### src/rtl/sc_xbar_tgt_resp.sv
// Target-side responder: register memory, fixed-latency response pipeline and a
// credit-protected FWFT response FIFO. Define SC_RESP_ERR_EN to reserve the top two words.
module sc_xbar_tgt_resp #(
  parameter int DATA_W     = 32,
  parameter int ADDR_W     = 4,
  parameter int ID_W       = 2,
  parameter int LAT        = 2,
  parameter int FIFO_DEPTH = 4
) (
  input  logic              i_clk,
  input  logic              i_reset,
  input  logic              i_req_valid,
  output logic              o_req_ready,
  input  logic              i_req_we,
  input  logic [ADDR_W-1:0] i_req_addr,
  input  logic [DATA_W-1:0] i_req_wdata,
  input  logic [ID_W-1:0]   i_req_id,
  output logic              o_rsp_valid,
  input  logic              i_rsp_ready,
  output logic [ID_W-1:0]   o_rsp_id,
  output logic              o_rsp_we,
  output logic [DATA_W-1:0] o_rsp_rdata,
  output logic              o_rsp_err
);

  localparam int MEM_DEPTH = 1 << ADDR_W;
  localparam int PTR_W     = $clog2(FIFO_DEPTH);
  localparam int CNT_W     = $clog2(FIFO_DEPTH + LAT + 1);

  typedef struct packed {
    logic [ID_W-1:0]   id;
    logic              we;
    logic [DATA_W-1:0] rdata;
    logic              err;
  } rsp_t;

  logic              rdy_en_q, rdy_en_d;
  logic [DATA_W-1:0] mem_q [MEM_DEPTH];
  logic [DATA_W-1:0] mem_d [MEM_DEPTH];
  logic [LAT-1:0]    pipe_vld_q, pipe_vld_d;
  rsp_t              pipe_ent_q [LAT];
  rsp_t              pipe_ent_d [LAT];
  rsp_t              fifo_q [FIFO_DEPTH];
  rsp_t              fifo_d [FIFO_DEPTH];
  logic [PTR_W-1:0]  wr_ptr_q, wr_ptr_d;
  logic [PTR_W-1:0]  rd_ptr_q, rd_ptr_d;
  logic [CNT_W-1:0]  fifo_cnt_q, fifo_cnt_d;
  logic [CNT_W-1:0]  inflight;
  logic [CNT_W:0]    credit;
  logic              accept;
  logic              push;
  logic              pop;
  logic              req_rsv;
  rsp_t              req_ent;
  rsp_t              head;

`ifdef SC_RESP_ERR_EN
  localparam logic [ADDR_W-1:0] RSV_BASE = ADDR_W'(MEM_DEPTH - 2);
  assign req_rsv = (i_req_addr >= RSV_BASE);
`else
  assign req_rsv = 1'b0;
`endif

  // Credits cover every accepted request not yet popped; a same-cycle pop frees one.
  always_comb begin
    inflight = '0;
    for (int i = 0; i < LAT; i++) begin
      inflight = inflight + CNT_W'(pipe_vld_q[i]);
    end
  end

  assign head        = fifo_q[rd_ptr_q];
  assign o_rsp_valid = (fifo_cnt_q != '0);
  assign pop         = o_rsp_valid & i_rsp_ready;
  assign credit      = (CNT_W+1)'(FIFO_DEPTH) + (CNT_W+1)'(pop)
                     - (CNT_W+1)'(fifo_cnt_q) - (CNT_W+1)'(inflight);
  assign o_req_ready = rdy_en_q & (credit != '0);
  assign accept      = i_req_valid & o_req_ready;
  assign push        = pipe_vld_q[LAT-1];

  assign o_rsp_id    = o_rsp_valid ? head.id    : '0;
  assign o_rsp_we    = o_rsp_valid ? head.we    : 1'b0;
  assign o_rsp_rdata = o_rsp_valid ? head.rdata : '0;
  assign o_rsp_err   = o_rsp_valid ? head.err   : 1'b0;

  // Request stage: memory read/write on the accept edge.
  always_comb begin
    req_ent.id    = i_req_id;
    req_ent.we    = i_req_we;
    req_ent.rdata = (i_req_we | req_rsv) ? '0 : mem_q[i_req_addr];
    req_ent.err   = req_rsv;
    mem_d = mem_q;
    if (accept && i_req_we && !req_rsv) begin
      mem_d[i_req_addr] = i_req_wdata;
    end
  end

  // Latency pipeline: fixed shift, never stalls.
  always_comb begin
    pipe_vld_d[0] = accept;
    pipe_ent_d[0] = req_ent;
    for (int i = 1; i < LAT; i++) begin
      pipe_vld_d[i] = pipe_vld_q[i-1];
      pipe_ent_d[i] = pipe_ent_q[i-1];
    end
  end

  // Response FIFO: push from the last pipeline stage, first-word-fall-through pop.
  always_comb begin
    fifo_d     = fifo_q;
    wr_ptr_d   = wr_ptr_q;
    rd_ptr_d   = rd_ptr_q;
    fifo_cnt_d = fifo_cnt_q + CNT_W'(push) - CNT_W'(pop);
    if (push) begin
      fifo_d[wr_ptr_q] = pipe_ent_q[LAT-1];
      wr_ptr_d         = wr_ptr_q + PTR_W'(1);
    end
    if (pop) begin
      rd_ptr_d = rd_ptr_q + PTR_W'(1);
    end
  end

  assign rdy_en_d = 1'b1;

  always_ff @(posedge i_clk or posedge i_reset) begin
    if (i_reset) begin
      rdy_en_q   <= 1'b0;
      pipe_vld_q <= '0;
      wr_ptr_q   <= '0;
      rd_ptr_q   <= '0;
      fifo_cnt_q <= '0;
      mem_q      <= '{default: '0};
    end else begin
      rdy_en_q   <= rdy_en_d;
      pipe_vld_q <= pipe_vld_d;
      wr_ptr_q   <= wr_ptr_d;
      rd_ptr_q   <= rd_ptr_d;
      fifo_cnt_q <= fifo_cnt_d;
      mem_q      <= mem_d;
    end
  end

  // Payload storage is qualified by the valid/count state, so it needs no reset.
  always_ff @(posedge i_clk) begin
    pipe_ent_q <= pipe_ent_d;
    fifo_q     <= fifo_d;
  end

endmodule

### config.mk
export PLATFORM = asap7
export DESIGN_NAME = sc_xbar_tgt_resp
export DESIGN_NICKNAME = d
export VERILOG_FILES = /design/src/rtl/sc_xbar_tgt_resp.sv
export SDC_FILE = /design/constraint.sdc
export NUM_CORES = 1
export LEC_CHECK = 0
export ABC_AREA = 1
export BUFFER_PORTS_ARGS = -buffer_cell BUFx2_ASAP7_75t_R
export CORE_UTILIZATION = 59
export CORNER = WC
export DETAILED_ROUTE_END_ITERATION = 8
export PLACE_DENSITY = 0.88
export RECOVER_POWER = 100
export REMOVE_ABC_BUFFERS = 1
export SYNTH_ARGS = -nofsm -noshare
export SYNTH_HDL_FRONTEND = slang
export SYNTH_SLANG_ARGS = --single-unit
export TNS_END_PERCENT = 1
### constraint.sdc
# times in ps, capacitances in fF
create_clock -name i_clk -period 3250 [get_ports i_clk]
set_clock_uncertainty 15 [all_clocks]
set_input_delay 325 -clock i_clk [delete_from_list [all_inputs] [get_ports i_clk]]
set_output_delay 325 -clock i_clk [all_outputs]
set_load 1 [all_outputs]
==> impl_metrics.yaml <==
run_status:
  outcome: "finished with violations"
  violations: "max-capacitance violations, max-slew violations"
finish:
  syn2layout_area_growth_pct: 3.51
  fillerInstances: 4779
  drive_gt1_share_pct: 12.0
  post-route-util_pct: 61.3
  final_cell_mix: "619 x INVx1, 546 x NAND2x1, 539 x OAI21x1"
  finalInstanceArea_um2: 645
  final_nets: 4664
  diodes: 0
  layout_commonest_cell: "INVx1"
place:
  place_hpwl_mm: 7.66
  placed_area_um2: 628
  portBuffers: 79
  gp_congestion: 0.582
critical_path:
  path_cells: "BUFx2 > NOR2x1 > INVx1 > NOR2x1 > OAI21x1 > NAND3x1 > NOR2x1 > BUFx2 > BUFx2 > BUFx2 > BUFx2 > NAND3x1 > NAND2x1"
  crit_type: "input pin to flip-flop"
  crit_slowest_cell: "BUFx2"
  path_max_fanout: 61
  cp-start-kind: "input pin"
  slowest_delay_ps: 344
  critPathCaptureType: "flip-flop"
  worstPathRequired_ps: 3333
  cp.arrival_ps: 2118
  crit_top_cell: "BUFx2"
timing:
  hold_viol_final: 0
  relSlewSlack_pct: -171
  grt_setup_unrepaired: "no"
  finalCritPeriodShare_pct: 62.6
  slew_viol_final: 2275
  worst_pin_slew_ps: 866
  min_period_ps: 2036
  fin_tns_setup_ps: 0
  fmax_ghz: 0.491
  holdWs_ps: 42.0
  setup_violations: 0
cts:
  clkLatencyLatePin_ps: 146
  clkSlewWorstSetupHoldPaths_ps: 24
  cts_setup_buffers: 0
  cts_sinks: 732
  cts_tree: "built"
  clock_path_buffers: 3
  cts_resized: 0
  cts.htree.levels: 2
  holdBufCountCts: 0
  cts_root_buf: "BUFx8"
  cts_buffers: 41
floorplan:
  initial_core_util_pct: 59.2
  ios: 81
  core_um2: 1050
  num_rows: 120
  fp.dieW_um: 34.5
  die_y_um: 34.5
  die_area_um2: 1190
detailed_routing:
  dr_wl_m3_mm: 7.10
  drtAntennaViolNets: 0
  drt_first_pass_iters: 6
  route.detailed.drc: 0
  wl_m2_mm: 3.96
  dr_wl_m4_mm: 2.04
  wl_mm: 13.4
  dr.first_iter.drc_count: 939
  dr_total_vias: 40300
  wl_per_cell_um: 2.71
  vias_per_cell: 8.14
logic_synthesis:
  netlist_area_um2: 623
  synth_warnings: 1
  ys_types: 30
  synthCells: 4309
  synth.avg_cell_area_um2: 0.145
  yosysSeqAreaShare_pct: 41.6
  synth_seq_cells: 732
power:
  power_density_nw_per_um2: 1070
  leakage_uw: 5.50
  max-vdd-ir-drop_mv: 1.30
  power_uw: 687
global_routing:
  first_global_vias: 36200
  gr-total-overflow: 0
  grt_max_degree: 94
  grt_pass1_wl_mm: 20.4
  grt_usage_pct: 13.4
worst_hold_path:
  holdCritPathClass: "flip-flop to flip-flop"
run:
  maxCapViolations: 4
-- stage by stage --
stage	std cells	worst slack, ps
6_report	4953	1214
5_1_grt	4953	1193
4_1_cts	4953	2061
3_5_place_dp	4878	1923
3_3_place_gp	4878	1932
2_1_floorplan	4418	-1826
-- final timing paths --
check | from | end | slack, ps | cells past startpoint
max | i_rsp_ready | mem_q[424]$_DFFE_PP0P_ | 1214 | 13
max in group asynchronous | i_reset | mem_q[79]$_DFFE_PP0P_ | 1985 | 4
min reg2reg | pipe_ent_d[4]$_SDFF_PP0_ | pipe_ent_q[4]$_DFF_P_ | 42 | 1
min in group asynchronous | i_reset | mem_q[506]$_DFFE_PP0P_ | 397 | 2
max reg2reg | fifo_cnt_q[1]$_DFF_PP0_ | mem_q[424]$_DFFE_PP0P_ | 1282 | 12
min | pipe_ent_d[4]$_SDFF_PP0_ | pipe_ent_q[4]$_DFF_P_ | 42 | 1
-- layer usage --
metal  part of all wire (%)  global-route usage [%]
M7                    0.097                  0.0981
M6                     0.11                       0
M5                      2.2                    2.07
M4                       15                    2.99
M3                       53                    29.6
M2                       29                    30.1
-- sequential cells by signal, summed over array words and instances, names as in the netlist --
register	flops
mem_q	512
fifo_q	140
pipe_ent_d	35
pipe_ent_q	35
fifo_cnt_q	3
pipe_vld_q	2
rd_ptr_q	2
wr_ptr_q	2
rdy_en_q	1
-- area by class of cell --
type	instances	area (um2)	area share (%)
clock buffers	62	17.3	2.68
clock inverters	13	1.49	0.231
inverters	627	27.6	4.29
multi-input cells	2535	295	45.8
flip-flops and latches	732	259	40.2
well taps	301	8.78	1.36
tie cells	524	22.9	3.56
repair buffers	159	12.3	1.91
-- cell usage after synthesis --
cell type / number / area [um2]
INVx1: 624 / 27.3
NAND2x1: 545 / 47.7
OAI21x1: 539 / 62.9
DFFASRHQNx1: 522 / 198
NAND3x1: 515 / 82.6
BUFx2: 293 / 21.4
OA21x2: 258 / 26.3
AO22x1: 256 / 33.6
AO21x1: 210 / 18.4
DFFHQNx1: 210 / 61.2
NOR2x1: 99 / 8.66
BUFx3: 64 / 5.60
AOI21x1: 49 / 5.72
BUFx12f: 49 / 12.9
NAND2x2: 46 / 6.71
XOR2x2: 7 / 1.12
BUFx6f: 5 / 0.729
INVx2: 3 / 0.175
AND2x2: 2 / 0.175
BUFx4f: 2 / 0.233
NAND3x2: 2 / 0.583
AND3x1: 1 / 0.0875
AND4x1: 1 / 0.102
AOI211x1: 1 / 0.175
FAx1: 1 / 0.204
NOR2x2: 1 / 0.146
OR3x1: 1 / 0.0875
TIEHIx1: 1 / 0.0437
TIELOx1: 1 / 0.0437
XNOR2x2: 1 / 0.160
-- critical path: cells and delay by family --
family,cells,cell delay (ps)
AOI/OAI and AO/OA,1,31
buffers and inverters,6,1391
and+or+nand+nor,6,273
-- cell families (layout without fill, tap and decap cells) --
group / Yosys count / after routing / share of synthesized area, %
AOI/OAI and AO/OA: 1313 / 1313 / 23.6
xor gates and xnor gates: 8 / 8 / 0.206
adders and majority gates: 1 / 1 / 0.0328
buffers and inverters: 1040 / 861 / 11.0
DFF: 732 / 732 / 41.6
other: 2 / 524 / 0.0140
and+or+nand+nor: 1213 / 1213 / 23.6
-- report_power, final --
group          switching, uW  internal (uW)  total [uW]
Sequential              24.1            253         279
Combinational            134            106         243
Clock                   75.5           90.1         166
(Power assumes the default switching activity.)
